File: src/rtl/nand_page_writer.sv
// nand_page_writer: programs one buffered page into an x16 NAND (0x80, address, data, 0x10, status poll).
// Define NAND_RB_TIMEOUT_EN to abandon WAIT_RB with fail=1 after RbTimeout cycles.
module nand_page_writer #(
  parameter int DataWidth = 16,
  parameter int PageDepth = 2048,
  parameter int RbTimeout = 65535
) (
  input  logic                 clk,
  input  logic                 rst,
  input  logic                 start,
  input  logic [23:0]          row_addr,
  output logic                 busy,
  output logic                 done,
  output logic                 fail,
  output logic                 cntrl_sel,
  output logic                 cntrl_re,
  input  logic [DataWidth-1:0] cntrl_out,
  input  logic                 buf_cntrl_status,
  output logic                 nand_ce_n,
  output logic                 nand_cle,
  output logic                 nand_ale,
  output logic                 nand_we_n,
  output logic                 nand_re_n,
  output logic [DataWidth-1:0] nand_io_out,
  output logic                 nand_io_oe,
  input  logic [DataWidth-1:0] nand_io_in,
  input  logic                 nand_rb_n
);
  localparam int DataCyc = 2 * PageDepth + 2;
  localparam int CntBig = DataCyc > RbTimeout ? DataCyc : RbTimeout;
  localparam int CntMax = CntBig > 15 ? CntBig : 15;
  localparam int CW = $clog2(CntMax + 1);
  localparam logic [CW-1:0] AddrLast = CW'(9);
  localparam logic [CW-1:0] DataLast = CW'(DataCyc - 1);
  localparam logic [CW-1:0] DataRd = CW'(2 * PageDepth);
  localparam logic [CW-1:0] TwbEnd = CW'(4);
`ifdef NAND_RB_TIMEOUT_EN
  localparam logic [CW-1:0] RbLast = CW'(RbTimeout - 1);
`endif

  typedef enum logic [3:0] {IDLE, CMD1, ADDR, DATA, CMD2, WAIT_RB, CMD_ST, READ_ST, DONE} state_e;

  state_e state_q, state_d;
  logic [CW-1:0] cnt_q, cnt_d;
  logic [23:0] row_q, row_d;
  logic cmp_q, cmp_d, fail_q, fail_d;
  logic busy_q, busy_d, done_q, done_d, sel_q, sel_d, re_q, re_d;
  logic ce_n_q, ce_n_d, cle_q, cle_d, ale_q, ale_d, we_n_q, we_n_d, re_n_q, re_n_d, oe_q, oe_d;
  logic [DataWidth-1:0] io_q, io_d;
  logic [7:0] addr_byte, bus_byte;
  logic unused_io;

  assign unused_io = ^nand_io_in[DataWidth-1:1];

  always_ff @(posedge clk) begin
    if (rst) begin
      state_q <= IDLE;
      cnt_q <= '0;
      row_q <= '0;
      cmp_q <= 1'b0;
      fail_q <= 1'b0;
      busy_q <= 1'b0;
      done_q <= 1'b0;
      sel_q <= 1'b0;
      re_q <= 1'b0;
      ce_n_q <= 1'b1;
      cle_q <= 1'b0;
      ale_q <= 1'b0;
      we_n_q <= 1'b1;
      re_n_q <= 1'b1;
      oe_q <= 1'b0;
      io_q <= '0;
    end else begin
      state_q <= state_d;
      cnt_q <= cnt_d;
      row_q <= row_d;
      cmp_q <= cmp_d;
      fail_q <= fail_d;
      busy_q <= busy_d;
      done_q <= done_d;
      sel_q <= sel_d;
      re_q <= re_d;
      ce_n_q <= ce_n_d;
      cle_q <= cle_d;
      ale_q <= ale_d;
      we_n_q <= we_n_d;
      re_n_q <= re_n_d;
      oe_q <= oe_d;
      io_q <= io_d;
    end
  end

  always_comb begin
    state_d = state_q;
    row_d = row_q;
    cmp_d = cmp_q;
    fail_d = fail_q;
    case (state_q)
      IDLE: if (start) begin
        state_d = CMD1;
        row_d = row_addr;
        cmp_d = 1'b0;
        fail_d = 1'b0;
      end
      CMD1: state_d = cnt_q[0] ? ADDR : CMD1;
      ADDR: state_d = cnt_q == AddrLast ? DATA : ADDR;
      DATA: begin
        cmp_d = cmp_q | buf_cntrl_status;
        if (cnt_q == DataLast) begin
          state_d = cmp_d ? CMD2 : DONE;
          fail_d = !cmp_d;
        end
      end
      CMD2: state_d = cnt_q[0] ? WAIT_RB : CMD2;
      WAIT_RB: begin
        if (cnt_q >= TwbEnd && nand_rb_n) state_d = CMD_ST;
`ifdef NAND_RB_TIMEOUT_EN
        else if (cnt_q == RbLast) begin
          state_d = DONE;
          fail_d = 1'b1;
        end
`endif
      end
      CMD_ST: state_d = cnt_q[0] ? READ_ST : CMD_ST;
      READ_ST: if (cnt_q[0]) begin
        state_d = DONE;
        fail_d = nand_io_in[0];
      end
      DONE: state_d = IDLE;
      default: state_d = IDLE;
    endcase
    cnt_d = (state_d != state_q || state_q == IDLE) ? '0 : cnt_q + 1'b1;
`ifndef NAND_RB_TIMEOUT_EN
    // only tWB needs counting here, so the counter parks at 4
    if (state_q == WAIT_RB && state_d == WAIT_RB && cnt_q == TwbEnd) cnt_d = cnt_q;
`endif
  end

  // outputs are decoded from the upcoming state so they line up with it once registered
  always_comb begin
    busy_d = state_d != IDLE;
    ce_n_d = state_d == IDLE;
    done_d = state_d == DONE;
    sel_d = state_d == DATA;
    re_d = sel_d && !cnt_d[0] && cnt_d < DataRd;
    cle_d = state_d inside {CMD1, CMD2, CMD_ST};
    ale_d = state_d == ADDR;
    oe_d = cle_d || ale_d || (sel_d && cnt_d >= CW'(2));
    we_n_d = !(oe_d && !cnt_d[0]);
    re_n_d = state_d != READ_ST;
    addr_byte = cnt_d[3:1] == 3'd2 ? row_q[7:0] :
                cnt_d[3:1] == 3'd3 ? row_q[15:8] :
                cnt_d[3:1] == 3'd4 ? row_q[23:16] : 8'h00;
    bus_byte = state_d == CMD1 ? 8'h80 :
               state_d == CMD2 ? 8'h10 :
               state_d == CMD_ST ? 8'h70 : addr_byte;
    io_d = (cle_d || ale_d) ? DataWidth'(bus_byte) :
           !sel_d ? '0 :
           (state_q == DATA && cnt_q[0]) ? cntrl_out : io_q;
  end

  assign busy = busy_q;
  assign done = done_q;
  assign fail = fail_q;
  assign cntrl_sel = sel_q;
  assign cntrl_re = re_q;
  assign nand_ce_n = ce_n_q;
  assign nand_cle = cle_q;
  assign nand_ale = ale_q;
  assign nand_we_n = we_n_q;
  assign nand_re_n = re_n_q;
  assign nand_io_oe = oe_q;
  assign nand_io_out = io_q;
endmodule

File: config.mk
export PLATFORM = asap7
export DESIGN_NAME = nand_page_writer
export DESIGN_NICKNAME = d
export VERILOG_FILES = /design/src/rtl/nand_page_writer.sv
export SDC_FILE = /design/constraint.sdc
export NUM_CORES = 1
export LEC_CHECK = 0
export ABC_CLOCK_PERIOD_IN_PS = 1075
export BUFFER_PORTS_ARGS = -buffer_cell BUFx4_ASAP7_75t_R
export CAP_MARGIN = 15
export CORE_ASPECT_RATIO = 1.5
export CORE_MARGIN = 1
export CORE_UTILIZATION = 35
export CORNER = WC
export CTS_CLUSTER_DIAMETER = 40
export CTS_CLUSTER_SIZE = 25
export DETAILED_ROUTE_END_ITERATION = 12
export MAX_ROUTING_LAYER = M5
export PLACE_DENSITY = 0.56
export SETUP_SLACK_MARGIN = 5.0
export SLEW_MARGIN = 25
export SYNTH_ARGS = -nofsm -noshare
export SYNTH_HDL_FRONTEND = slang
export SYNTH_SLANG_ARGS = --single-unit
File: constraint.sdc
# times in ps, capacitances in fF
create_clock -name clk -period 1075 [get_ports clk]
set_input_delay 107.5 -clock clk [delete_from_list [all_inputs] [get_ports clk]]
set_output_delay 107.5 -clock clk [all_outputs]
set_load 5 [all_outputs]
==> results of run 1 <==
-- worst min path at each step --
stage	from	endpoint	slack, ps	cells past startpoint
2_1_floorplan	nand_io_out[3]$_SDFFE_PP0P_	nand_io_out[3]$_SDFFE_PP0P_	83	1
3_3_place_gp	nand_io_out[3]$_SDFFE_PP0P_	nand_io_out[3]$_SDFFE_PP0P_	92	1
3_5_place_dp	nand_io_out[3]$_SDFFE_PP0P_	nand_io_out[3]$_SDFFE_PP0P_	88	1
4_1_cts	rst	state_q[3]$_SDFF_PP0_	54	2
5_1_grt	buf_cntrl_status	state_q[3]$_SDFF_PP0_	51	3
6_report	rst	state_q[3]$_SDFF_PP0_	58	2
-- power by group through the flow --
stage | Clock, W | Sequential, W | Combinational (W)
6_report | 0.0000413 | 0.0000676 | 0.0000225
5_1_grt | 0.0000440 | 0.0000677 | 0.0000237
4_1_cts | 0.0000419 | 0.0000676 | 0.0000227
3_5_place_dp | 0 | 0.0000701 | 0.0000226
3_3_place_gp | 0 | 0.0000700 | 0.0000225
2_1_floorplan | 0 | 0.0000693 | 0.0000191
-- cell families after synthesis --
| logic type | Yosys count | synth area share |
|---|---|---|
| compound gates | 114 | 0.229 |
| buf+inv | 119 | 0.130 |
| xor+xnor | 9 | 0.0261 |
| simple gates | 144 | 0.241 |
| flops | 71 | 0.374 |
-- per-layer routing --
metal	global-route usage	routed length (µm)
M2	0.142	445
M3	0.145	614
M4	0.0182	61
M5	0.0241	47
M6	-	0
M7	-	0
-- area by class of cell --
cell class              instances  share of cell area
clock buffers                  12              0.0215
clock inverters                 4             0.00509
inverters                      54              0.0377
multi-input cells             267               0.436
flip-flops and latches         71               0.329
well taps                     112              0.0519
repair buffers                 74               0.119
-- worst max-delay path, cell delays in order, from the launching register on --
cell and delay, ps:
DFFHQNx1 157, INVx1 117, AND3x1 58, AND4x1 65, OR4x1 39, AND3x1 111, AND4x1 74, AO221x1 35
AO32x1 38
-- per-stage QoR --
| step | setup slack, ps | hold WS (ps) | util | total power, W | cells |
|---|---|---|---|---|---|
| 2_1_floorplan | 478 | 82.8 | - | 0.0000884 | 457 |
| 3_3_place_gp | 365 | 91.9 | 0.397 | 0.0000926 | 578 |
| 3_5_place_dp | 365 | 87.8 | 0.397 | 0.0000926 | 578 |
| 4_1_cts | 359 | 53.5 | 0.408 | 0.000132 | 594 |
| 5_1_grt | 333 | 50.5 | 0.408 | 0.000135 | 594 |
| 6_report | 359 | 57.8 | 0.408 | 0.000131 | 594 |
-- registers in the layout, summed over array words and instances (netlist names), 4 cells and up --
name         count
state_q          4
nand_io_out     16
row_q           24
cnt_q           16
-- synthesized netlist by cell type --
library cell   n
NAND2x1       37
OR5x1          3
AO32x1        11
XOR2x2         5
OAI21x1        6
AO31x2         1
BUFx6f         1
AND3x1        26
INVx1         54
OR3x1         11
AND4x1        15
AND2x2        18
AOI211x1       1
AO221x1        5
AOI21x1        5
AO22x1         1
AO21x1        31
OR2x2          9
XNOR2x2        4
BUFx3          1
OA21x2        13
OA211x2       37
AOI221x1       1
BUFx2         63
DFFHQNx1      71
AND5x1         2
NOR2x1        14
OR4x1          5
NAND3x1        4
AOI22x1        1
AO33x2         1
==> run summary, run 1 <==
Status: finished clean
R2R setup slack: 359 ps
Area of the multi-input gates: 27.5 µm²
Setup-failing EPs final: 0
Total routed wirelength: 1170 µm
Worst setup path startpoint: cnt_q[0]$_SDFF_PP0_
Clk pin slew, worst setup/hold paths: 37 ps
Placed wire-length estimate: 873 µm
Fin crit share: 0.666
Total area of sequential cells: 20.7 µm²
Most frequent cells in the layout: 81 x BUFx4, 71 x DFFHQNx1, 53 x INVx1, 37 x NAND2x1, 37 x OA211x2
Die Area: 213 µm²
Max-Cap Viols: 0
CTS sink cnt: 71
Via density: 6.58
Post-synthesis net count: 518
TritonCTS clock tree: built
Average cell area after synthesis: 0.121 µm²
Antenna Nets Post-Route: 0
Iteration-0 DRC Markers: 119
Reg2Reg Depth: 8
Mapped Area: 55.3 µm²
Share of layout cells above drive strength 1: 0.371
H-tree levels: 3
Seq/Total Area, Yosys: 0.374
Clk buf depth: 2
Die Span Y: 17.4 µm
Critical path launch point type: flip-flop
Total track usage: 0.0883
Combinational Power Share: 0.171
Post_cts resized: 0
Largest cells by area after synthesis: DFFHQNx1 37%, BUFx2 8.3%, OA211x2 7.8%, NAND2x1 5.8%, AO21x1 4.9%
Slew headroom: 0.341
Yosys cell types: 31
Initial Util: 0.359
RR Startpoint: cnt_q[0]$_SDFF_PP0_
IO Port Bufs: 72
# rows: 56
Count of warnings emitted by yosys: 1
Number of synthesized register bits: 71
Crit. End Element: flip-flop
Area of the core: 154 µm²
Min Tclk post-route: 716 ps
Sw Ratio: 0.264
# Post-CTS Setup Buffers: 0
CP Class: flip-flop to flip-flop
Total CTS buffers: 9
Vias in the first global route: 3,835
Post-Synthesis Cells: 457
I/O pin total: 88
Seq pwr share: 0.514
Slew Viols, Final: 0
Die W: 12.3 µm
Leak pwr: 849 nW
Wirelength per Cell: 1.97 µm
Final non-filler cell area: 63.0 µm²
Synth top area share: 0.374
Cell taking the most area after synthesis: DFFHQNx1
First-pass GRT wire length: 1850 µm
Hold Fails Final Rpt: 0
PD cells: 2090 nW/µm²
N_diodes: 0
Post-DP Area: 61.3 µm²
Area Overhead vs Synth: 13.8%
Clock share of power: 0.314
Largest net degree at the start of global routing: 43
Layout Skew: 6.52 ps
Nets@finish: 538
Final RePlAce weighted congestion: 0.602
Most common cell after layout, fill and taps aside: BUFx4
Type of the worst min-delay path: primary input to flip-flop
RSZ-0062 raised after global routing: false
Worst R2R End: nand_io_out[7]$_SDFFE_PP0P_
Root buffer cell: BUFx4
DRC viols: 0
Worst-skew pair later-pin latency: 92 ps
Int Power: 0.0000958 W
Sw power: 0.0000347 W
Critical Path RT: 1146 ps
Last element of the critical path: nand_io_out[7]$_SDFFE_PP0P_
Max VDD drop: 0.707 mV
Vias: 3,907
GR Overflow Total: 0
CP arrival: 788 ps
Fmax: 1400 MHz
Fill count: 812
Post-CTS Hold Fix Bufs: 0
TNS Setup: 0 ps
DRT Pass-1 Iters: 3
CP Max Fanout: 17
Worst-margin pin slew: 211 ps
No activity file was read; power rests on OpenSTA's default activity.
==> inputs of run 2 (changes only) <==
--- a/config.mk
+++ b/config.mk
@@ -5,7 +5,7 @@
 export SDC_FILE = /design/constraint.sdc
 export NUM_CORES = 1
 export LEC_CHECK = 0
-export ABC_CLOCK_PERIOD_IN_PS = 1075
+export ABC_CLOCK_PERIOD_IN_PS = 730
 export BUFFER_PORTS_ARGS = -buffer_cell BUFx4_ASAP7_75t_R
 export CAP_MARGIN = 15
 export CORE_ASPECT_RATIO = 1.5
==> constraint.sdc (replaced) <==
# times in ps, capacitances in fF
create_clock -name clk -period 730 [get_ports clk]
set_input_delay 73 -clock clk [delete_from_list [all_inputs] [get_ports clk]]
set_output_delay 73 -clock clk [all_outputs]
set_load 5 [all_outputs]
==> run 2 against run 1 <==
Core utilization is 0.35 points higher. Die area stayed put. Clock skew is 0.41 ps higher. Worst setup slack worse by 270 ps. Largest power group unchanged.
==> run summary, run 2 (synthesis gave the netlist of run 1 again) <==
Status: finished clean
CP arrival: 710 ps (-77 ps)
Placed wire-length estimate: 893 µm (+2.3%)
Leak pwr: 859 nW (+1.3%)
Wirelength per Cell: 1.96 µm (-0.49%)
Area Overhead vs Synth: 14.8%
Vias: 3,866 (-1.0%)
CP Class: flip-flop to flip-flop
Max VDD drop: 1.05 mV (+49%)
Reg2Reg Depth: 8 (unchanged)
R2R setup slack: 86 ps (-272 ps)
N_diodes: 0 (unchanged)
Min Tclk post-route: 644 ps (-72.8 ps)
DRT Pass-1 Iters: 4 (+1)
CP Max Fanout: 9 (-8)
Seq pwr share: 0.510 (-0.004)
Crit. End Element: flip-flop
DRC viols: 0 (unchanged)
Instance count on the critical path: 8 (unchanged)
Post_cts resized: 0 (unchanged)
Slew headroom: 0.533 (+0.192)
RR Startpoint: cnt_q[0]$_SDFF_PP0_
Last element of the critical path: nand_we_n$_SDFF_PP1_
# Post-CTS Setup Buffers: 0 (unchanged)
Fin crit share: 0.882 (+0.215)
Total CTS buffers: 9 (unchanged)
Setup-failing EPs final: 0 (unchanged)
Hold Fails Final Rpt: 0 (unchanged)
Cell Chain, Critical Path: OR5x1, OR5x1, OR3x1, OR4x1, OA21x2, OA21x2, AO21x1, NAND3x1
Clk pin slew, worst setup/hold paths: 37 ps (about the same)
Worst R2R End: nand_we_n$_SDFF_PP1_
Total routed wirelength: 1180 µm (+0.68%)
Initial Util: 0.359 (unchanged)
Sw power: 0.0000515 W (+48%)
CTS sink cnt: 71 (unchanged)
Largest net degree at the start of global routing: 30 (-30%)
Max-Cap Viols: 0 (unchanged)
GR Overflow Total: 0 (unchanged)
Die W: 12.3 µm (unchanged)
Finished Layout Cells: 601 (+1.2%)
Largest register FFs: 24 (unchanged)
I/O pin total: 88 (unchanged)
Clk buf depth: 2 (unchanged)
Dpl cells: 585 (+1.2%)
Type of the worst min-delay path: primary input to flip-flop
Critical path launch point type: flip-flop
Root buffer cell: BUFx4
Iteration-0 DRC Markers: 102 (-14%)
Critical Path RT: 797 ps (-349 ps)
Reg with most FFs: row_q
Via density: 6.43 (-2.2%)
Area of the core: 154 µm² (unchanged)
Tot Pwr: 0.000194 W (+47%)
Vias in the first global route: 3,819 (-0.42%)
Nets@finish: 545 (+1.3%)
Critical path buffer and inverter count: 0 (-1)
TNS Setup: 0 ps (unchanged)
Int Power: 0.000141 W (+48%)
Final RePlAce weighted congestion: 0.617 (+2.6%)
Post-CTS Hold Fix Bufs: 0 (unchanged)
RSZ-0062 raised after global routing: false
Share of layout cells above drive strength 1: 0.380 (+0.00900)
IO Port Bufs: 72 (unchanged)
Die Span Y: 17.4 µm (unchanged)
Sw Ratio: 0.266 (+0.00136)
Antenna Nets Post-Route: 0 (unchanged)
Slowest stage delay, CP: 129 ps (-28 ps)
Most common cell after layout, fill and taps aside: BUFx4
Fmax: 1550 MHz (+11%)
Total track usage: 0.0899 (+0.00162)
Layout Skew: 6.93 ps (+0.407 ps)
Slew Viols, Final: 0 (unchanged)
# rows: 56 (unchanged)
Worst-margin pin slew: 149 ps (-61.5 ps)
Crit-path slowest cell: DFFHQNx1
PD cells: 3050 nW/µm² (+46%)
Most frequent cells in the layout: 81 x BUFx4, 71 x DFFHQNx1, 53 x INVx1, 37 x NAND2x1, 37 x OA211x2
First-pass GRT wire length: 1880 µm (+1.6%)
Worst-skew pair later-pin latency: 92 ps (about the same)
TritonCTS clock tree: built
Worst setup path startpoint: cnt_q[0]$_SDFF_PP0_
Combinational Power Share: 0.175 (+0.004)
CP delay by family, top: simple AND/OR/NAND/NOR gates
H-tree levels: 3 (unchanged)
Hold slack: 26.7 ps (-31.1 ps)
Die Area: 213 µm² (unchanged)
Clock share of power: 0.315 (about the same)
==> run 2: cell types whose count changed in the layout (fill, tap and decap cells not counted), sizes merged <==
cell,previous run,this run
BUF,86,93
==> run 2: metrics by stage <==
stage | area, µm² | setup WS [ps] | utilization
final | 63.5 | 86.4 | 0.412
after global routing | 63.5 | 67.6 | 0.412
after CTS | 63.5 | 85.5 | 0.412
after detailed placement | 61.8 | 92.9 | 0.401
after global placement | 61.8 | 94.5 | 0.401
after floorplan | 55.3 | 133 | -
==> run 2: power groups by stage <==
stage	sequential, W	combinational, W	clock [W]
after global routing	0.0000989	0.0000359	0.0000651
after detailed placement	0.000102	0.0000342	0
after CTS	0.0000988	0.0000343	0.0000620
after global placement	0.000102	0.0000341	0
final	0.0000988	0.0000340	0.0000611
after floorplan	0.000102	0.0000278	0
==> run 2: worst min path at each step <==
stage,startpoint,to,cells past startpoint
6_report,rst,nand_cle$_SDFF_PP0_,2
5_1_grt,buf_cntrl_status,state_q[3]$_SDFF_PP0_,3
2_1_floorplan,rst,nand_ale$_SDFF_PP0_,1
3_5_place_dp,nand_io_out[3]$_SDFFE_PP0P_,nand_io_out[3]$_SDFFE_PP0P_,1
4_1_cts,buf_cntrl_status,state_q[3]$_SDFF_PP0_,3
3_3_place_gp,nand_io_out[3]$_SDFFE_PP0P_,nand_io_out[3]$_SDFFE_PP0P_,1
==> run 2: per-layer routing <==
layer / up-vias / wire [µm] / part of all wire / track usage
M6: 0 / 0 / 0 / -
M5: 0 / 51 / 0.043 / 0.0256
M2: 2037 / 437 / 0.37 / 0.140
M3: 176 / 626 / 0.53 / 0.150
M7: - / 0 / 0 / -
M4: 56 / 60 / 0.051 / 0.0182
M1: 1597 / - / - / -
==> run 2: cell type report <==
type / count / area, µm²
inverters: 54 / 2.38
fillers: 820 / 90.8
well taps: 112 / 3.27
multi-input cells: 267 / 27.5
repair buffers: 81 / 8.03
clock buffers: 12 / 1.36
flip-flops and latches: 71 / 20.7
clock inverters: 4 / 0.321
==> inputs of run 3 (changes only) <==
--- a/config.mk
+++ b/config.mk
@@ -8,7 +8,7 @@
 export ABC_CLOCK_PERIOD_IN_PS = 730
 export BUFFER_PORTS_ARGS = -buffer_cell BUFx4_ASAP7_75t_R
 export CAP_MARGIN = 15
-export CORE_ASPECT_RATIO = 1.5
+export CORE_ASPECT_RATIO = 1.75
 export CORE_MARGIN = 1
 export CORE_UTILIZATION = 35
 export CORNER = WC
==> run 3 against run 2 <==
Sequential cell count did not move. Fmax grew 0.17%. Register-to-register slack about the same. Sequential share of layout area down 0.24 points. Sequential power about the same. Die area is 0.43% higher. Clock power up 5.9%. Critical endpoint unchanged.
==> run summary, run 3 (synthesis gave the netlist of run 1 again) <==
Min Tclk post-route: 642 ps (-1.06 ps)
GR Overflow Total: 0 (unchanged)
M4 usage: 0.0150 (-0.00323)
Worst-skew pair later-pin latency: 93 ps (about the same)
Via density: 6.34 (-1.4%)
Status: finished clean
# rows: 61 (+8.9%)
Placed wire-length estimate: 926 µm (+3.7%)
Initial Util: 0.356 (-0.00306)
Total routed wirelength: 1210 µm (+2.5%)
CTS sink cnt: 71 (unchanged)
Fin crit share: 0.880 (-0.00145)
Hold slack: 22.6 ps (-4.10 ps)
Die Span Y: 18.6 µm (+7.1%)
Sw Ratio: 0.258 (-0.00739)
Root buffer cell: BUFx4
CP arrival: 711 ps (about the same)
Clk pin slew, worst setup/hold paths: 37 ps (about the same)
H-tree levels: 3 (unchanged)
Leak pwr: 864 nW (+0.51%)
Area of the core: 156 µm² (+0.86%)
Area Overhead vs Synth: 15.6%
Most common cell after layout, fill and taps aside: BUFx4
Vias in the first global route: 3,845 (+0.68%)
Vias: 3,876 (+0.26%)
N_diodes: 0 (unchanged)
Type of the worst min-delay path: primary input to flip-flop
Wirelength per Cell: 1.97 µm (+0.79%)
Layout Skew: 6.38 ps (-0.551 ps)
Clk buf depth: 2 (unchanged)
Share of layout cells above drive strength 1: 0.378 (-0.00204)
Reg with most FFs: row_q
Post-CTS Hold Fix Bufs: 0 (unchanged)
Max-Cap Viols: 0 (unchanged)
CP Max Fanout: 9 (unchanged)
RSZ-0062 raised after global routing: false
Die W: 11.5 µm (-6.2%)
Critical path launch point type: flip-flop
Global Route M2 Usage: 0.128 (-0.0117)
Post_cts resized: 0 (unchanged)
Slew headroom: 0.570 (+0.0369)
Crit. End Element: flip-flop
Sw power: 0.0000511 W (-0.88%)
Critical Path RT: 799 ps (+2 ps)
Setup-failing EPs final: 0 (unchanged)
Max VDD drop: 0.834 mV (-21%)
Largest net degree at the start of global routing: 43 (+43%)
Most frequent cells in the layout: 81 x BUFx4, 71 x DFFHQNx1, 54 x INVx1, 37 x NAND2x1, 37 x OA211x2
Clock share of power: 0.327 (+0.012)
# Post-CTS Setup Buffers: 0 (unchanged)
Fmax: 1560 MHz (+0.17%)
CP Class: flip-flop to flip-flop
Nets@finish: 545 (unchanged)
Int Power: 0.000146 W (+3.0%)
DRC viols: 0 (unchanged)
Total CTS buffers: 9 (unchanged)
Worst-margin pin slew: 138 ps (-11.8 ps)
Final RePlAce weighted congestion: 0.616 (-0.11%)
Combinational Power Share: 0.172 (-0.003)
TritonCTS clock tree: built
Hold Fails Final Rpt: 0 (unchanged)
Iteration-0 DRC Markers: 61 (-40%)
PD cells: 3090 nW/µm² (+1.2%)
M3 Resource Use GR: 0.163 (+0.0130)
Die Area: 214 µm² (+0.43%)
Total track usage: 0.0911 (+0.00119)
TNS Setup: 0 ps (unchanged)
Slew Viols, Final: 0 (unchanged)
GRT busiest layer: M3
IO Port Bufs: 72 (unchanged)
Seq pwr share: 0.501 (-0.009)
Antenna Nets Post-Route: 0 (unchanged)
First-pass GRT wire length: 1890 µm (+0.64%)
DRT Pass-1 Iters: 4 (unchanged)
I/O pin total: 88 (unchanged)
Largest register FFs: 24 (unchanged)
==> run 3: layout make-up <==
type	count	area [µm²]
Clock inverter	3	0.262
Clock buffer	13	1.56
Fill cell	843	91.7
Inverter	54	2.36
Timing Repair Buffer	81	8.08
Multi-Input combinational cell	267	27.5
Sequential cell	71	20.7
Tap cell	122	3.56
==> run 3: final timing paths <==
check / endpoint / cells after the start / startpoint / slack (ps)
setup / recovery: nand_we_n$_SDFF_PP1_ / 8 / cnt_q[0]$_SDFF_PP0_ / 88
hold / removal: state_q[3]$_SDFF_PP0_ / 3 / buf_cntrl_status / 23
setup reg to reg: nand_we_n$_SDFF_PP1_ / 8 / cnt_q[0]$_SDFF_PP0_ / 88
hold reg to reg: nand_io_out[3]$_SDFFE_PP0P_ / 1 / nand_io_out[3]$_SDFFE_PP0P_ / 89
==> run 3: power by group through the flow <==
| stage | Sequential (W) | Clock [W] | Combinational (W) |
|---|---|---|---|
| 3_3_place_gp | 0.000103 | 0 | 0.0000341 |
| 5_1_grt | 0.0000991 | 0.0000684 | 0.0000360 |
| 4_1_cts | 0.0000989 | 0.0000655 | 0.0000344 |
| 3_5_place_dp | 0.000103 | 0 | 0.0000342 |
| 2_1_floorplan | 0.000102 | 0 | 0.0000278 |
| 6_report | 0.0000989 | 0.0000647 | 0.0000340 |
==> run 3: critical path, stage by stage, from the launching register on <==
cell	delay, ps
DFFHQNx1	128
OR5x1	96
OR5x1	94
OR3x1	75
OR4x1	79
OA21x2	48
OA21x2	39
AO21x1	34
NAND3x1	25
==> run 3: stage by stage <==
step	power (W)	setup WS [ps]	util	std cells	instance area, µm²
finish	0.000198	87.5	0.411	611	64.0
global route	0.000203	72.0	0.411	611	64.0
CTS	0.000199	86.7	0.411	611	64.0
detailed placement	0.000137	92.0	0.399	595	62.2
global placement	0.000137	95.4	0.399	595	62.2
floorplan	0.000130	133	-	457	55.3
==> run 3: routing by layer <==
| metal | share of wire | up-vias | wire length [µm] |
|---|---|---|---|
| M7 | 0 | - | 0 |
| M6 | 0 | 0 | 0 |
| M5 | 0.048 | 0 | 58 |
| M4 | 0.049 | 60 | 59 |
| M3 | 0.57 | 187 | 682 |
| M2 | 0.34 | 2032 | 404 |
| M1 | - | 1597 | - |
